===== src/rtl/transceiver_link_ctrl_pkg.sv =====
// Shared types and constants for the transceiver link bring-up controller.
// Contents: FSM state encoding, default K-characters, PHY transmit symbol
// payload type and a small sizing helper.
package transceiver_link_ctrl_pkg;

    // Link bring-up states.
    typedef enum logic [2:0] {
        ST_IDLE     = 3'd0,
        ST_CAL_WAIT = 3'd1,
        ST_BACKOFF  = 3'd2,
        ST_UP       = 3'd3,
        ST_FAIL     = 3'd4
    } link_state_e;

    // K28.5: sent while calibrating or backing off.
    localparam logic [7:0] K28_5_TRAIN = 8'hBC;
    // K28.1: sent when idle, disabled, failed, or no upper-layer data.
    localparam logic [7:0] K28_1_IDLE  = 8'h3C;

    // One transmit symbol towards the PHY.
    typedef struct packed {
        logic       k_en;
        logic [7:0] data;
    } tx_sym_t;

    function automatic int unsigned max_u(input int unsigned a, input int unsigned b);
        return (a > b) ? a : b;
    endfunction

endpackage


===== src/rtl/transceiver_link_ctrl_timer.sv =====
// Loadable up-counter with terminal-count flag, shared by the calibration
// timeout and back-off phases.
// Ports:
//   clk_i     clock
//   rst_i     synchronous active-high reset
//   clr_i     reload the count to 0 (wins over en_i)
//   en_i      advance the count by one
//   tc_val_i  terminal count value
//   tc_o      count equals tc_val_i (decoded from the count register)
module transceiver_link_ctrl_timer #(
    parameter int unsigned W = 12
) (
    input  logic         clk_i,
    input  logic         rst_i,
    input  logic         clr_i,
    input  logic         en_i,
    input  logic [W-1:0] tc_val_i,
    output logic         tc_o
);

    logic [W-1:0] cnt_q;
    logic [W-1:0] cnt_d;

    // Next count: clear has priority over increment.
    always_comb begin
        cnt_d = cnt_q;
        if (clr_i) begin
            cnt_d = '0;
        end else if (en_i) begin
            cnt_d = cnt_q + W'(1);
        end
    end

    always_ff @(posedge clk_i) begin
        if (rst_i) begin
            cnt_q <= '0;
        end else begin
            cnt_q <= cnt_d;
        end
    end

    assign tc_o = (cnt_q == tc_val_i);

endmodule


===== src/rtl/transceiver_link_ctrl.sv =====
// Link bring-up controller above the transceiver PHY: sequences receiver
// calibration with timeout and bounded retries with back-off, and drives the
// PHY transmit stream (K-characters while down, upper-layer data while up).
// Ports:
//   i_clk_120, i_clk_120_rst     clock, synchronous active-high reset
//   i_link_en                    1 = bring up / hold link, 0 = drop it
//   o_cal_start                  one-cycle calibration start pulse
//   i_cal_done, i_cal_fail       PHY calibration result
//   i_tx_valid/k_en/byte         upper-layer transmit byte
//   o_tx_ready                   upper layer may transfer (state decode)
//   o_packet_k_en/byte           registered symbol to PHY transmitter
//   o_link_up, o_link_fail       link status
//   o_retry_cnt                  calibration retries used
module transceiver_link_ctrl
    import transceiver_link_ctrl_pkg::*;
#(
    parameter int unsigned CAL_TIMEOUT    = 4096,
    parameter int unsigned MAX_RETRIES    = 3,
    parameter int unsigned BACKOFF_CYCLES = 256,
    parameter logic [7:0]  TRAIN_K        = K28_5_TRAIN,
    parameter logic [7:0]  IDLE_K         = K28_1_IDLE,
    localparam int unsigned RW = (MAX_RETRIES > 0) ? $clog2(MAX_RETRIES + 1) : 1
) (
    input  logic          i_clk_120,
    input  logic          i_clk_120_rst,
    input  logic          i_link_en,
    output logic          o_cal_start,
    input  logic          i_cal_done,
    input  logic          i_cal_fail,
    input  logic          i_tx_valid,
    input  logic          i_tx_k_en,
    input  logic [7:0]    i_tx_byte,
    output logic          o_tx_ready,
    output logic          o_packet_k_en,
    output logic [7:0]    o_packet_byte,
    output logic          o_link_up,
    output logic          o_link_fail,
    output logic [RW-1:0] o_retry_cnt
);

    localparam int unsigned TMAX = max_u(CAL_TIMEOUT, BACKOFF_CYCLES);
    localparam int unsigned TW   = (TMAX > 1) ? $clog2(TMAX) : 1;

    link_state_e   state_q, state_d;
    logic [RW-1:0] retry_q, retry_d;
    logic          cal_start_q, cal_start_d;
    logic          link_up_q, link_up_d;
    logic          link_fail_q, link_fail_d;
    tx_sym_t       pkt_q, pkt_d;

    logic          tmr_clr_c;
    logic          tmr_en_c;
    logic          tmr_tc;
    logic [TW-1:0] tmr_tc_val;

    // Terminal count follows the phase currently being timed.
    assign tmr_tc_val = (state_q == ST_BACKOFF) ? TW'(BACKOFF_CYCLES - 1)
                                                : TW'(CAL_TIMEOUT - 1);

    transceiver_link_ctrl_timer #(
        .W (TW)
    ) u_timer (
        .clk_i    (i_clk_120),
        .rst_i    (i_clk_120_rst),
        .clr_i    (tmr_clr_c),
        .en_i     (tmr_en_c),
        .tc_val_i (tmr_tc_val),
        .tc_o     (tmr_tc)
    );

    // Next-state, counter control and registered-output next values.
    always_comb begin
        state_d   = state_q;
        retry_d   = retry_q;
        tmr_clr_c = 1'b0;
        tmr_en_c  = 1'b0;

        case (state_q)
            ST_IDLE: begin
                if (i_link_en) begin
                    state_d   = ST_CAL_WAIT;
                    retry_d   = '0;
                    tmr_clr_c = 1'b1;
                end
            end
            ST_CAL_WAIT: begin
                tmr_en_c = 1'b1;
                // Fail beats done; done beats a same-cycle timeout.
                if (i_cal_fail || (!i_cal_done && tmr_tc)) begin
                    tmr_clr_c = 1'b1;
                    if (retry_q == RW'(MAX_RETRIES)) begin
                        state_d = ST_FAIL;
                    end else begin
                        retry_d = retry_q + RW'(1);
                        state_d = ST_BACKOFF;
                    end
                end else if (i_cal_done) begin
                    state_d = ST_UP;
                end
            end
            ST_BACKOFF: begin
                tmr_en_c = 1'b1;
                if (tmr_tc) begin
                    state_d   = ST_CAL_WAIT;
                    tmr_clr_c = 1'b1;
                end
            end
            ST_UP:   state_d = ST_UP;
            ST_FAIL: state_d = ST_FAIL;
            default: state_d = ST_IDLE;
        endcase

        // Dropping the enable overrides every other transition.
        if (!i_link_en) begin
            state_d   = ST_IDLE;
            retry_d   = '0;
            tmr_clr_c = 1'b1;
        end

        cal_start_d = (state_d == ST_CAL_WAIT) && (state_q != ST_CAL_WAIT);
        link_up_d   = (state_d == ST_UP);
        link_fail_d = (state_d == ST_FAIL);

        // A byte accepted in UP is emitted even if the link drops that cycle.
        if ((state_q == ST_UP) && i_tx_valid) begin
            pkt_d = '{k_en: i_tx_k_en, data: i_tx_byte};
        end else if ((state_d == ST_CAL_WAIT) || (state_d == ST_BACKOFF)) begin
            pkt_d = '{k_en: 1'b1, data: TRAIN_K};
        end else begin
            pkt_d = '{k_en: 1'b1, data: IDLE_K};
        end
    end

    always_ff @(posedge i_clk_120) begin
        if (i_clk_120_rst) begin
            state_q     <= ST_IDLE;
            retry_q     <= '0;
            cal_start_q <= 1'b0;
            link_up_q   <= 1'b0;
            link_fail_q <= 1'b0;
            pkt_q       <= '{k_en: 1'b1, data: IDLE_K};
        end else begin
            state_q     <= state_d;
            retry_q     <= retry_d;
            cal_start_q <= cal_start_d;
            link_up_q   <= link_up_d;
            link_fail_q <= link_fail_d;
            pkt_q       <= pkt_d;
        end
    end

    assign o_tx_ready    = (state_q == ST_UP);
    assign o_cal_start   = cal_start_q;
    assign o_link_up     = link_up_q;
    assign o_link_fail   = link_fail_q;
    assign o_retry_cnt   = retry_q;
    assign o_packet_k_en = pkt_q.k_en;
    assign o_packet_byte = pkt_q.data;

endmodule


===== config.mk =====
export PLATFORM = ihp-sg13g2
export DESIGN_NAME = transceiver_link_ctrl
export DESIGN_NICKNAME = d
export VERILOG_FILES = /design/src/rtl/transceiver_link_ctrl_pkg.sv /design/src/rtl/transceiver_link_ctrl_timer.sv /design/src/rtl/transceiver_link_ctrl.sv
export SDC_FILE = /design/constraint.sdc
export NUM_CORES = 1
export LEC_CHECK = 0
export ABC_AREA = 1
export BUFFER_PORTS_ARGS = -buffer_cell sg13g2_buf_1
export CAP_MARGIN = 25
export CORE_AREA = 22 22 104 107
export CTS_BUF_LIST = sg13g2_buf_16
export DETAILED_ROUTE_END_ITERATION = 8
export DIE_AREA = 0 0 126 129
export SLEW_MARGIN = 0
export SYNTH_ARGS = -nofsm -noshare
export SYNTH_HDL_FRONTEND = slang
export SYNTH_HIERARCHICAL = 1
export SYNTH_SLANG_ARGS = --single-unit

===== constraint.sdc =====
create_clock -name i_clk_120 -period 2.15 [get_ports i_clk_120]
set_clock_uncertainty 0.15 [all_clocks]
set_input_delay 0.3225 -clock i_clk_120 [delete_from_list [all_inputs] [get_ports i_clk_120]]
set_output_delay 0.3225 -clock i_clk_120 [all_outputs]
set_load 0.02 [all_outputs]

===== ihp-sg13g2_excerpts/config.mk =====
# Excerpt of ihp-sg13g2/config.mk
# A value set with ?= is a default, which the design's own settings replace.
export DONT_USE_CELLS += \
sg13g2_lgcp_1 \
sg13g2_sighold \
sg13g2_slgcp_1 \
sg13g2_dfrbp_2
export CORE_MARGIN ?= 17.5
export PLACE_DENSITY ?= 0.65
export MIN_ROUTING_LAYER    ?= Metal2
export MAX_ROUTING_LAYER    ?= Metal5

===== ihp-sg13g2_excerpts/tech.lef =====
# Excerpt of ihp-sg13g2/lef/sg13g2_tech.lef
LAYER Metal1
  TYPE ROUTING ;
  DIRECTION HORIZONTAL ;
  PITCH 0.42 ;
  WIDTH 0.16 ;
END Metal1
LAYER Metal2
  TYPE ROUTING ;
  DIRECTION VERTICAL ;
  PITCH 0.48 ;
  WIDTH 0.20 ;
END Metal2
LAYER Metal3
  TYPE ROUTING ;
  DIRECTION HORIZONTAL ;
  PITCH 0.42 ;
  WIDTH 0.20 ;
END Metal3
LAYER Metal4
  TYPE ROUTING ;
  DIRECTION VERTICAL ;
  PITCH 0.48 ;
  WIDTH 0.20 ;
END Metal4
LAYER Metal5
  TYPE ROUTING ;
  DIRECTION HORIZONTAL ;
  PITCH 0.42 ;
  WIDTH 0.20 ;
END Metal5
# Excerpt of ihp-sg13g2/lef/sg13g2_stdcell.lef
SITE CoreSite
  CLASS CORE ;
  SIZE 0.48 BY 3.78 ;
END CoreSite

===== ihp-sg13g2_excerpts/setRC.tcl =====
# Excerpt of ihp-sg13g2/setRC.tcl
# kohm/um and pF/um, for estimates until the routed wires are extracted.
set_layer_rc -layer Metal2 -resistance 2.53519E-03 -capacitance 1.69121E-04
set_layer_rc -layer Metal3 -resistance 1.54329E-03 -capacitance 1.82832E-04
set_layer_rc -layer Metal4 -resistance 6.31424E-04 -capacitance 1.66454E-04
set_layer_rc -layer Metal5 -resistance 6.84051E-04 -capacitance 8.57431E-05
set_wire_rc -signal -resistance 2.07259E-03 -capacitance 1.73072E-04
set_wire_rc -clock -resistance 2.48603E-03 -capacitance 1.44812E-04

===== ihp-sg13g2_excerpts/cells.lib =====
/* An excerpt, not the whole library; the values are those that the flow read. It holds, for a
   selection of cell families, the type with the most instances after synthesis of run 1. Some cells
   of the worst setup path after synthesis of run 1 are included. Some of that path's arcs have
   their delay table, in full. Other cells, attributes and tables are omitted. */
/* ihp-sg13g2/lib/sg13g2_stdcell_typ_1p20V_25C.lib */
library (sg13g2_stdcell_typ_1p20V_25C) {
  delay_model : table_lookup;
  capacitive_load_unit (1,pf);
  leakage_power_unit : "1pW";
  time_unit : "1ns";
  voltage_unit : "1V";
  nom_temperature : 25;
  nom_voltage : 1.2;
  operating_conditions (sg13g2_stdcell_typ_1p20V_25C) {
    process : 1;
    temperature : 25;
    voltage : 1.2;
  }
  lu_table_template (TIMING_DELAY_7x7ds1) {
    variable_1 : input_net_transition;
    variable_2 : total_output_net_capacitance;
  }
  cell (sg13g2_dfrbpq_1) {
    area : 48.9888;
    cell_leakage_power : 510.516;
    pin (Q) {
      direction : "output";
      function : "IQ";
    }
    pin (CLK) {
      direction : "input";
      capacitance : 0.00276968;
      rise_capacitance : 0.00296935;
      fall_capacitance : 0.00253673;
    }
    pin (D) {
      direction : "input";
      capacitance : 0.00141962;
      rise_capacitance : 0.00140953;
      fall_capacitance : 0.00142972;
    }
    pin (RESET_B) {
      direction : "input";
      capacitance : 0.00508666;
      rise_capacitance : 0.00509659;
      fall_capacitance : 0.00507838;
    }
    ff (IQ,IQN) {
      clear : "RESET_B'";
      clocked_on : "CLK";
      next_state : "D";
    }
  }
  cell (sg13g2_inv_1) {
    area : 5.4432;
    cell_leakage_power : 63.0032;
    pin (Y) {
      direction : "output";
      function : "!(A)";
    }
    pin (A) {
      direction : "input";
      capacitance : 0.00286745;
      rise_capacitance : 0.0029192;
      fall_capacitance : 0.00281571;
    }
  }
  cell (sg13g2_nand2_1) {
    area : 7.2576;
    cell_leakage_power : 81.2456;
    pin (Y) {
      direction : "output";
      function : "!(A*B)";
      timing () {
        related_pin : "A";
        timing_sense : negative_unate;
        timing_type : combinational;
        cell_fall (TIMING_DELAY_7x7ds1) {
          index_1 ("0.0186, 0.0966, 0.174, 0.3294, 0.6408, 1.263, 2.5074");
          index_2 ("0.001, 0.0234, 0.039, 0.0648, 0.108, 0.18, 0.3");
          values ( \
            "0.0301493, 0.124142, 0.187883, 0.29313, 0.469409, 0.762919, 1.25192", \
            "0.0529312, 0.165599, 0.230177, 0.335584, 0.511926, 0.805905, 1.2946", \
            "0.0657727, 0.201198, 0.27019, 0.377409, 0.55381, 0.84744, 1.33675", \
            "0.083334, 0.257155, 0.338092, 0.455491, 0.636576, 0.930417, 1.41947", \
            "0.108238, 0.339725, 0.442995, 0.58445, 0.789091, 1.09727, 1.58804", \
            "0.142924, 0.458353, 0.594399, 0.778627, 1.03151, 1.38982, 1.91688", \
            "0.191579, 0.617376, 0.80621, 1.05328, 1.38733, 1.84044, 2.47157" \
          );
        }
      }
    }
    pin (A) {
      direction : "input";
      capacitance : 0.00288593;
      rise_capacitance : 0.00292764;
      fall_capacitance : 0.00284422;
    }
    pin (B) {
      direction : "input";
      capacitance : 0.00297812;
      rise_capacitance : 0.00309603;
      fall_capacitance : 0.0028602;
    }
  }
  cell (sg13g2_nor2_1) {
    area : 7.2576;
    cell_leakage_power : 82.9235;
    pin (Y) {
      direction : "output";
      function : "!(A+B)";
    }
    pin (A) {
      direction : "input";
      capacitance : 0.00304068;
      rise_capacitance : 0.00301218;
      fall_capacitance : 0.00306918;
    }
    pin (B) {
      direction : "input";
      capacitance : 0.00291906;
      rise_capacitance : 0.00299277;
      fall_capacitance : 0.00284534;
    }
  }
  cell (sg13g2_nor3_1) {
    area : 9.072;
    pin (Y) {
      direction : "output";
      function : "!(A+B+C)";
      timing () {
        related_pin : "A";
        timing_sense : negative_unate;
        timing_type : combinational;
        cell_fall (TIMING_DELAY_7x7ds1) {
          index_1 ("0.0186, 0.0966, 0.174, 0.3294, 0.6408, 1.263, 2.5074");
          index_2 ("0.001, 0.0234, 0.039, 0.0648, 0.108, 0.18, 0.3");
          values ( \
            "0.0278029, 0.0786997, 0.112268, 0.167292, 0.258999, 0.411497, 0.665395", \
            "0.0590057, 0.125673, 0.161481, 0.217407, 0.309087, 0.461483, 0.715203", \
            "0.0774816, 0.161785, 0.203353, 0.263944, 0.358093, 0.510699, 0.764345", \
            "0.102843, 0.216692, 0.26917, 0.342482, 0.448096, 0.60715, 0.861856", \
            "0.136892, 0.296937, 0.368279, 0.46441, 0.595926, 0.780998, 1.05418", \
            "0.17963, 0.408639, 0.510187, 0.642554, 0.821055, 1.05737, 1.38524", \
            "0.229591, 0.550907, 0.699447, 0.892119, 1.14014, 1.46802, 1.89721" \
          );
        }
      }
    }
    pin (A) {
      direction : "input";
      capacitance : 0.00301098;
      rise_capacitance : 0.00297013;
      fall_capacitance : 0.00305182;
    }
    pin (B) {
      direction : "input";
      capacitance : 0.00302226;
      rise_capacitance : 0.00301265;
      fall_capacitance : 0.00303188;
    }
    pin (C) {
      direction : "input";
      capacitance : 0.00289876;
      rise_capacitance : 0.00297618;
      fall_capacitance : 0.00282134;
    }
  }
  cell (sg13g2_xnor2_1) {
    area : 14.5152;
    cell_leakage_power : 194.767;
    pin (Y) {
      direction : "output";
      function : "!(A^B)";
    }
    pin (A) {
      direction : "input";
      capacitance : 0.00562179;
      rise_capacitance : 0.00565498;
      fall_capacitance : 0.0055886;
    }
    pin (B) {
      direction : "input";
      capacitance : 0.00508831;
      rise_capacitance : 0.00510961;
      fall_capacitance : 0.00506701;
    }
  }
}

== Cells and area after synthesis of run 1, for the excerpt's cell types ==
{| class="wikitable"
|+ Cells by type
! library cell !! count !! area (um^2)
|-
| dfrbpq_1 || 28 || 1371.7
|-
| nand2_1 || 24 || 174.2
|-
| inv_1 || 23 || 125.2
|-
| nor2_1 || 19 || 137.9
|-
| nor3_1 || 12 || 108.9
|-
| xnor2_1 || 8 || 116.1
|-
| types not in the excerpt (19) || 55 || 566.1
|-
| all cells || 169 || 2600.0
|}

== Slew, load and delay along the worst setup path after synthesis of run 1 ==
Ideal clock, no wire load.

* Path kind: reg2reg
* Launch clock arrival: 0.0000 ns

{| class="wikitable"
|+ Arc by arc
! library cell !! timing arc !! edge in and out !! input transition (ns) !! fanout !! load capacitance (pF) !! arc delay (ns)
|-
| dfrbpq_1 || CLK to Q || rise to fall || 0.0000 || 3 || 0.0341 || 0.2238
|-
| nor2_1 || A to Y || fall to rise || 0.1105 || 3 || 0.0092 || 0.1192
|-
| nand2_1 || A to Y || rise to fall || 0.1006 || 5 || 0.0231 || 0.1659
|-
| xor2_1 || B to X || fall to fall || 0.1458 || 1 || 0.0030 || 0.1314
|-
| nor3_1 || B to Y || fall to rise || 0.0612 || 1 || 0.0029 || 0.1021
|-
| nand4_1 || A to Y || rise to fall || 0.0800 || 1 || 0.0027 || 0.0921
|-
| nor4_1 || D to Y || fall to rise || 0.0776 || 3 || 0.0091 || 0.1876
|-
| a21oi_1 || A2 to Y || rise to fall || 0.2157 || 2 || 0.0083 || 0.1389
|-
| nor2_2 || B to Y || fall to rise || 0.0901 || 2 || 0.0093 || 0.0797
|-
| inv_2 || A to Y || rise to fall || 0.0714 || 2 || 0.0060 || 0.0368
|-
| nand4_1 || A to Y || fall to rise || 0.0246 || 1 || 0.0030 || 0.0350
|-
| nor2_1 || B to Y || rise to fall || 0.0466 || 3 || 0.0088 || 0.0507
|-
| inv_1 || A to Y || fall to rise || 0.0393 || 10 || 0.0297 || 0.1138
|-
| nor3_1 || A to Y || rise to fall || 0.1281 || 1 || 0.0014 || 0.0680
|}

* Data arrival time: 1.5451 ns
* Required time: 1.8744 ns
* Path slack: 0.3293 ns

==> impl_metrics.yaml, run 1 <==
timing:
  report.final.slew_viol_count: 0
  worst-slew-pin-transition_ns: 0.222
  clock.fmax_mhz: 535
  layout_setup_ws_ns: 0.282
  timing.max_slew.rel_slack: 0.911
  hold_slack_ns: 0.166
  rsz0062_at_grt: "no"
  setup_viol: 0
  min_period_over_period: 0.869
  tns_ns: 0
  final_period_minus_worst_setup_slack_ns: 1.87
  fanout_violations: 0
  hold_viol: 0
place:
  gp_congestion: 0.502
  port-buffer-count: 29
  dpl.hpwl_um: 3270
  detailedPlace.worstSlack_ns: 0.134
yosys:
  yosysMostFrequentCell: "dfrbpq_1"
  post_synth_num_cell_types: 25
  yosys_most_used_dff: "dfrbpq_1"
  syn_area_per_cell_um2: 15.4
  netlist_area_um2: 2600
  ys.warnings.count: 4
  ys_top_cells_by_count: "dfrbpq_1, nand2_1, inv_1"
  ys_seq_area_frac: 0.528
  netlist_top_cells_area: "dfrbpq_1, nand2_1, nor2_1"
  post_synth_top_area_share: 0.528
  yosys_top_cell_by_area: "dfrbpq_1"
  netlist_instances: 169
  synth.ff_latch_count: 28
floorplan:
  design.die.area_um2: 16300
  boundaryPins: 30
  die_w_um: 126
  num_rows: 22
  tap-cell-count: 0
  core_ar_um2: 6790
  initial_core_util: 0.383
  die_height_um: 129
worst_setup_path:
  critical_path.startpoint_type: "flop"
  worst_r2r_startpoint: "state_q[1]"
  crit_path_end_kind: "flop"
  worstPathArrival_ns: 1.73
  reg2reg_slack_ns: 0.28
  worst_r2r_endpoint: "u_timer/cnt_q[7]"
  reg2regPathDepth: 15
  cp_data_required_time_ns: 2.01
  path_class: "flop to flop"
  worst-path-max-fanout: 8
drt:
  wl_metal4_um: 51
  route.antenna.remaining_nets: 0
  route.metal3.wl_um: 1940
  routed_wl_um: 3940
  metal2Wirelength_um: 1950
  drt_first_iter_violations: 19
  route.detailed.wl_per_inst_um: 16.6
  detail_route.drc_violations: 0
  viasPerCell: 4.62
  firstDrtPassIters: 4
  vias: 1100
layout:
  final_nets: 255
  syn_to_final_growth_pct: 27.0
  num_antenna_cells: 0
  fillerInstances: 434
  post_route_cells_drive_above_1_share: 0.0924
global_routing:
  number_of_global_route_vias_before_repair: 1166
  number_of_antenna_violations_at_the_first_check_in_global_routing: 0
  grt_use_total: 0.0364
  grt_overflow_total: 0
  pin_count_of_the_biggest_net_entering_global_routing: 9
  grt_first_pass_wirelength_um: 6550
status:
  outcome: "finished clean"
cts:
  clockBufferDepth: 2
  cts_made_buffers: 5
  clkTransAtPathRegs_ns: 0.02
  insertion_delay_ns: 0.13
  cts_max_level: 2
  clock_sink_count: 28
  ctsRootBufferMaster: "buf_16"
  cts_tree: "built"
min_path:
  worst_hold_path_type: "flop to flop"
  hold_path_origin: "o_retry_cnt[1]"
  min_to: "o_retry_cnt[1]"
  hold-path-cell-count: 2
power_and_ir_drop:
  vdd.ir_drop.worst_uv: 2240
  power.density_cell_area_nw_per_um2: 372
  leakagePower_nw: 225
run:
  maxCapViolCount: 0
## state kept, by name, summed over array words and instances, names as in the netlist
| register | cells |
|---|---|
| o_link_fail | 1 |
| u_timer/cnt_q | 12 |
| state_q | 2 |
| o_cal_start | 1 |
| o_packet_k_en | 1 |
| o_packet_byte | 8 |
| o_link_up | 1 |
| o_retry_cnt | 2 |
## power by group
part,internal (W),total (W),switching (W)
sequential,0.000700,0.000702,0.00000227
combinational,0.0000174,0.0000472,0.0000298
clock,0.000339,0.000481,0.000142
## kinds of logic after synthesis
family                 synth area share
other                           0.00558
AO/OA/AOI/OAI                    0.0335
flip-flops                        0.528
AND/OR/NAND/NOR                   0.302
XOR/XNOR                         0.0670
buffers and inverters            0.0642
## worst max-delay path, stage by stage, from the launching register on
cell and delay, ns:
dfrbpq_1 0.20, inv_2 0.04, nor2_1 0.11, nand2_1 0.10, buf_1 0.13, xnor2_1 0.09
nand3_1 0.11, nor4_2 0.19, a21oi_1 0.14, nor2_2 0.09, inv_2 0.04, nand4_1 0.04
nor2_1 0.06, inv_1 0.06, buf_2 0.13, nor3_1 0.06
## stage by stage
step / util / area (µm²) / instances / total power, W
2_1_floorplan: - / 2850 / 203 / 0.000740
3_3_place_gp: 0.451 / 3060 / 233 / 0.000753
3_5_place_dp: 0.451 / 3060 / 233 / 0.000754
4_1_cts: 0.485 / 3290 / 238 / 0.00124
5_1_grt: 0.487 / 3300 / 238 / 0.00127
6_report: 0.487 / 3300 / 238 / 0.00123
## repair_timing
| action | 4_1_cts | 5_1_grt |
|---|---|---|
| hold buffers | 0 | 0 |
| setup buffers | 0 | 0 |
| setup endpoints to repair | 0 | 8 |
| endpoints found under the hold margin | 0 | 0 |
| gates resized for setup | 0 | 2 |
## area by class of cell
| type | instances | area, µm² | area share |
|---|---|---|---|
| clock buffers | 5 | 227 | 0.0687 |
| inverters | 27 | 158 | 0.0478 |
| multi-input cells | 111 | 1060 | 0.320 |
| flip-flops and latches | 28 | 1370 | 0.415 |
| tie cells | 36 | 261 | 0.0791 |
| repair buffers | 31 | 227 | 0.0687 |
## worst max path at each step
stage | slack (ns) | end | start
6_report | 0.28 | u_timer/cnt_q[7] | state_q[1]
5_1_grt | 0.03 | u_timer/cnt_q[7] | state_q[1]
4_1_cts | 0.12 | u_timer/cnt_q[7] | state_q[1]
3_5_place_dp | 0.13 | u_timer/cnt_q[7] | state_q[1]
3_3_place_gp | 0.19 | u_timer/cnt_q[7] | o_link_fail
2_1_floorplan | 0.33 | u_timer/cnt_q[1] | o_link_fail
## placed cells by master, fill, tap and decap left out
master / n
a21oi_1: 3
a21oi_2: 1
and3_1: 1
buf_1: 30
buf_16: 5
buf_2: 1
dfrbpq_1: 28
inv_1: 23
inv_2: 3
inv_4: 1
nand2_1: 24
nand2_2: 4
nand2b_1: 5
nand2b_2: 1
nand3_1: 7
nand4_1: 4
nor2_1: 19
nor2_2: 2
nor2b_1: 7
nor2b_2: 1
nor3_1: 12
nor3_2: 2
nor4_2: 1
o21ai_1: 5
tiehi: 36
xnor2_1: 8
xor2_1: 4
## metal layers
layer | vias to the layer above | global-route usage | part of all wire
Metal1 | 654 | - | -
Metal2 | 430 | 0.0859 | 0.49
Metal3 | 16 | 0.0626 | 0.49
Metal4 | 0 | 0 | 0.013
Metal5 | - | 0 | 0
Note: power is estimated with default switching activity, not from simulation.
==> run 2, diff against run 1 <==
--- a/config.mk
+++ b/config.mk
@@ -8,12 +8,14 @@
 export ABC_AREA = 1
 export BUFFER_PORTS_ARGS = -buffer_cell sg13g2_buf_1
 export CAP_MARGIN = 25
-export CORE_AREA = 22 22 104 107
+export CORE_AREA = 22 22 92 95
 export CTS_BUF_LIST = sg13g2_buf_16
 export DETAILED_ROUTE_END_ITERATION = 8
-export DIE_AREA = 0 0 126 129
+export DIE_AREA = 0 0 114 117
+export PLACE_DENSITY = 0.8
 export SLEW_MARGIN = 0
 export SYNTH_ARGS = -nofsm -noshare
 export SYNTH_HDL_FRONTEND = slang
 export SYNTH_HIERARCHICAL = 1
 export SYNTH_SLANG_ARGS = --single-unit
+export TNS_END_PERCENT = 50
==> impl_metrics.yaml, run 2 (synthesis results as in run 1) <==
status:
  outcome: "finished clean"
min_path:
  min_to: "o_retry_cnt[1]"
  worst_hold_path_type: "flop to flop"
  hold_path_origin: "o_retry_cnt[1]"
  hold-path-cell-count: 2
global_routing:
  pin_count_of_the_biggest_net_entering_global_routing: 9
  number_of_global_route_vias_before_repair: 1122
  grt_first_pass_wirelength_um: 6170
  grt_use_total: 0.0431
  number_of_antenna_violations_at_the_first_check_in_global_routing: 0
  grt_overflow_total: 0
timing:
  setup_viol: 0
  timing.max_slew.rel_slack: 0.909
  min_period_over_period: 0.874
  final_period_minus_worst_setup_slack_ns: 1.88
  clock.fmax_mhz: 532
  fanout_violations: 0
  hold_viol: 0
  report.final.slew_viol_count: 0
  rsz0062_at_grt: "no"
  worst-slew-pin-transition_ns: 0.229
  tns_ns: 0
worst_setup_path:
  worst_path_largest_cell_delay_ns: 0.19
  reg2reg_slack_ns: 0.27
  critical_path.cell_chain: "inv_2, nor2_1, nand2_1, buf_1, xnor2_1, nand4_1, nor4_2, a21oi_1, nor2_2, inv_2, nand4_1, nor2_1, inv_1, buf_2, nor3_1"
  worst_r2r_endpoint: "u_timer/cnt_q[8]"
  reg2regPathDepth: 15
  worst_path_max_delay_cell: "dfrbpq_1"
  worst-path-max-fanout: 8
  critical_path.startpoint_type: "flop"
  worstPathArrival_ns: 1.72
  path_buf_inv: 5
  worst_r2r_startpoint: "state_q[1]"
  crit_path_end_kind: "flop"
  critPathTopFamily: "simple AND/OR/NAND/NOR gates"
  path_class: "flop to flop"
  cp_data_required_time_ns: 1.99
floorplan:
  boundaryPins: 30
  die_w_um: 114
  num_rows: 19
  initial_core_util: 0.520
  core_ar_um2: 5000
  tap-cell-count: 0
  die_height_um: 117
  design.die.area_um2: 13300
power_and_ir_drop:
  power.density_cell_area_nw_per_um2: 370
  post-layout-total-power_w: 0.00122
  leakagePower_nw: 117
  vdd.ir_drop.worst_uv: 1760
layout:
  registers.top_by_ff_count: "u_timer/cnt_q"
  fillerInstances: 275
  mostFrequentLayoutCells: "tiehi, buf_1, dfrbpq_1"
  syn_to_final_growth_pct: 27.0
  layout.cells.most_common: "tiehi"
  final_nets: 255
  largest_register_ffs: 12
  num_antenna_cells: 0
  post_route_cells_drive_above_1_share: 0.0924
drt:
  top_signal_layer_used: "Metal4"
  vias: 1095
  routed_wl_um: 4030
  firstDrtPassIters: 4
  route.metal3.wl_um: 1680
  metal2Wirelength_um: 2310
  drt_first_iter_violations: 46
  wl_metal4_um: 39
  detail_route.drc_violations: 0
  viasPerCell: 4.60
  route.antenna.remaining_nets: 0
  route.detailed.wl_per_inst_um: 16.9
run:
  maxCapViolCount: 0
place:
  gp_congestion: 0.496
  dpl.hpwl_um: 3350
  port-buffer-count: 29
cts:
  cts-resized-gates: 0
  holdBufCountCts: 0
  ctsRootBufferMaster: "buf_16"
  clock_sink_count: 28
  clockBufferDepth: 2
  cts_max_level: 2
  clkTransAtPathRegs_ns: 0.02
  cts_made_buffers: 5
  cts_tree: "built"
  insertion_delay_ns: 0.13
  number_of_buffers_inserted_to_repair_setup_after_cts: 0
==> run 2: cell counts in the layout (fill, tap and decap cells not counted) <==
Identical to the previous run, type by type.
==> run 2: routing by layer <==
| layer | vias up | global-route usage |
|---|---|---|
| Metal4 | 0 | 0 |
| Metal1 | 649 | - |
| Metal5 | - | 0 |
| Metal2 | 436 | 0.110 |
| Metal3 | 10 | 0.0671 |
==> run 2: metrics by stage <==
step / std cells / setup WS (ns) / hold slack [ns] / utilization / area (µm²)
after floorplan: 203 / 0.329 / 0.154 / - / 2850
after global placement: 233 / 0.205 / 0.156 / 0.613 / 3060
after detailed placement: 233 / 0.137 / 0.164 / 0.613 / 3060
after CTS: 238 / 0.110 / 0.169 / 0.658 / 3290
after global routing: 238 / 0.0586 / 0.177 / 0.661 / 3300
final: 238 / 0.270 / 0.162 / 0.661 / 3300
==> run 2: worst register-to-register path, stage by stage, from the launching register on <==
cell and delay, ns:
dfrbpq_1 0.19, inv_2 0.04, nor2_1 0.10, nand2_1 0.10, buf_1 0.13, xnor2_1 0.11
nand4_1 0.07, nor4_2 0.05, a21oi_1 0.13, nor2_2 0.06, inv_2 0.04, nand4_1 0.08
nor2_1 0.12, inv_1 0.09, buf_2 0.13, nor3_1 0.14
==> run 2: area by class of cell <==
class | instances | area, µm² | share of cell area
Inverter | 27 | 158 | 0.0478
Sequential cell | 28 | 1370 | 0.415
Timing Repair Buffer | 31 | 227 | 0.0687
Multi-Input combinational cell | 111 | 1060 | 0.320
Clock buffer | 5 | 227 | 0.0687
Tie cell | 36 | 261 | 0.0791
==> run 2: how the worst max path moves through the flow <==
stage | start | cells past startpoint | endpoint
after floorplan | o_link_fail | 13 | u_timer/cnt_q[1]
after global placement | state_q[1] | 15 | u_timer/cnt_q[8]
after detailed placement | state_q[1] | 15 | u_timer/cnt_q[8]
after CTS | state_q[1] | 15 | u_timer/cnt_q[8]
after global routing | state_q[1] | 15 | u_timer/cnt_q[8]
final | state_q[1] | 15 | u_timer/cnt_q[8]
==> run 2: power by group <==
group / internal (W) / total (W) / switching, W
Clock: 0.000338 / 0.000473 / 0.000135
Combinational: 0.0000174 / 0.0000475 / 0.0000300
Sequential: 0.000700 / 0.000702 / 0.00000208
Total: 0.00106 / 0.00122 / 0.000167
==> run 3, diff against run 2 <==
--- a/config.mk
+++ b/config.mk
@@ -9,7 +9,7 @@
 export BUFFER_PORTS_ARGS = -buffer_cell sg13g2_buf_1
 export CAP_MARGIN = 25
 export CORE_AREA = 22 22 92 95
-export CTS_BUF_LIST = sg13g2_buf_16
+export CTS_BUF_LIST = sg13g2_buf_2 sg13g2_buf_4 sg13g2_buf_8
 export DETAILED_ROUTE_END_ITERATION = 8
 export DIE_AREA = 0 0 114 117
 export PLACE_DENSITY = 0.8
==> impl_metrics.yaml, run 3 (synthesis results as in run 1) <==
floorplan:
  tap-cell-count: 0
  initial_core_util: 0.520
  core_ar_um2: 5000
  die_w_um: 114
  boundaryPins: 30
  die_height_um: 117
  design.die.area_um2: 13300
  num_rows: 19
drt:
  drt_first_iter_violations: 48
  firstDrtPassIters: 4
  viasPerCell: 4.56
  vias: 1086
  route.antenna.remaining_nets: 0
  detail_route.drc_violations: 0
  route.detailed.wl_per_inst_um: 16.6
  routed_wl_um: 3960
worst_setup_path:
  cp_data_required_time_ns: 2.07
  worst_r2r_startpoint: "state_q[1]"
  worst_path_largest_cell_delay_ns: 0.21
  critPathMostFrequentCell: "nor2_1"
  worst_path_max_delay_cell: "dfrbpq_1"
  crit_path_end_kind: "flop"
  setup.worst_path.start: "state_q[1]"
  worst-path-max-fanout: 8
  critical_path.cell_chain: "inv_2, nor2_1, nand2_1, buf_1, xnor2_1, nand4_1, nor4_2, inv_1, nor2_1, nand2_1, nand4_1, nor2_1, inv_1, buf_2, nor3_1"
  path_class: "flop to flop"
  worstPathArrival_ns: 1.81
  critical_path.startpoint_type: "flop"
cts:
  clkTransAtPathRegs_ns: 0.05
  clock_sink_count: 28
  cts_tree: "built"
  insertion_delay_ns: 0.19
  cts_made_buffers: 5
  clockBufferDepth: 2
  ctsRootBufferMaster: "buf_4"
  holdBufCountCts: 0
  cts_max_level: 2
power_and_ir_drop:
  power.internal_w: 0.000799
  switchingPower_w: 0.000129
  vdd.ir_drop.worst_uv: 1600
  leakagePower_nw: 122
  pwr-share-seq: 0.751
  power.density_cell_area_nw_per_um2: 295
  power.share.switching: 0.139
  share_of_power_burned_in_the_clock_network: 0.197
  share_comb_of_total_power: 0.051
layout:
  largest_register_ffs: 12
  registers.top_by_ff_count: "u_timer/cnt_q"
  final_nets: 255
  finished_layout_cell_area_um2: 3150
  post_route_cells_drive_above_1_share: 0.0924
  layout.cells.most_common: "tiehi"
  num_antenna_cells: 0
  syn_to_final_growth_pct: 21.1
  mostFrequentLayoutCells: "tiehi, buf_1, dfrbpq_1"
place:
  dpl-instance-area_um2: 3060
  port-buffer-count: 29
  gp_congestion: 0.496
  dpl.hpwl_um: 3350
timing:
  tns_ns: 0
  worst-slew-pin-transition_ns: 0.229
  timing.max_slew.rel_slack: 0.909
  rsz0062_at_grt: "no"
  hold_viol: 0
  report.final.slew_viol_count: 0
  clock.fmax_mhz: 529
  setup_viol: 0
  fanout_violations: 0
  final_period_minus_worst_setup_slack_ns: 1.89
  min_period_over_period: 0.879
status:
  outcome: "finished clean"
global_routing:
  grt_overflow_total: 0
  number_of_global_route_vias_before_repair: 1125
  pin_count_of_the_biggest_net_entering_global_routing: 9
  number_of_antenna_violations_at_the_first_check_in_global_routing: 0
  grt_first_pass_wirelength_um: 6100
  grt_use_total: 0.0422
min_path:
  worst_hold_path_type: "primary input to flop"
  hold_path_origin: "i_tx_byte[1]"
run:
  maxCapViolCount: 0
[run 3: path summary, 6_finish.rpt]
check	depth (start not counted)	slack [ns]	end
worst max-delay path	15	0.26	u_timer/cnt_q[7]
worst min-delay path	2	0.12	o_packet_byte[1]
worst max register to register	15	0.26	u_timer/cnt_q[7]
worst min register to register	2	0.17	o_retry_cnt[1]
[run 3: area by class of cell]
class                   count  area, µm²
tie cells                  36        261
multi-input cells         111       1060
repair buffers             31        227
clock buffers               5       72.6
inverters                  27        158
fillers                   287       1850
flip-flops and latches     28       1370
[run 3: metal layers]
metal / part of all wire / wire length, µm / vias up / track usage
Metal2: 0.56 / 2220 / 430 / 0.107
Metal5: 0 / 0 / - / 0
Metal4: 0.0088 / 35 / 0 / 0
Metal1: - / - / 650 / -
Metal3: 0.43 / 1700 / 6 / 0.0660
[run 3: power groups by stage]
| stage | logic, W | registers (W) | clock network [W] |
|---|---|---|---|
| 6_report | 0.0000474 | 0.000698 | 0.000183 |
| 5_1_grt | 0.0000529 | 0.000697 | 0.000208 |
| 4_1_cts | 0.0000467 | 0.000697 | 0.000193 |
| 3_5_place_dp | 0.0000465 | 0.000707 | 0 |
| 3_3_place_gp | 0.0000462 | 0.000707 | 0 |
| 2_1_floorplan | 0.0000310 | 0.000709 | 0 |
[run 3: per-stage QoR]
step / setup WS, ns / util / hold slack, ns / power, W / std cells
final: 0.260 / 0.630 / 0.125 / 0.000928 / 238
after global routing: 0.0493 / 0.630 / 0.108 / 0.000958 / 238
after CTS: 0.122 / 0.627 / 0.115 / 0.000937 / 238
after detailed placement: 0.137 / 0.613 / 0.164 / 0.000753 / 233
after global placement: 0.205 / 0.613 / 0.156 / 0.000753 / 233
after floorplan: 0.329 / - / 0.154 / 0.000740 / 203
[run 3: critical path, delay by kind of cell, from the launching register on]
kind                   cells  cell delay (ns)
AND/OR/NAND/NOR            9             0.87
buffers and inverters      5             0.46
flip-flops                 1             0.21
XOR/XNOR                   1             0.09
[run 3: timing repair]
item | in CTS | in global routing
setup buffers | 0 | 0
endpoints found under the setup margin | 0 | 10
gates resized for setup | 0 | 2
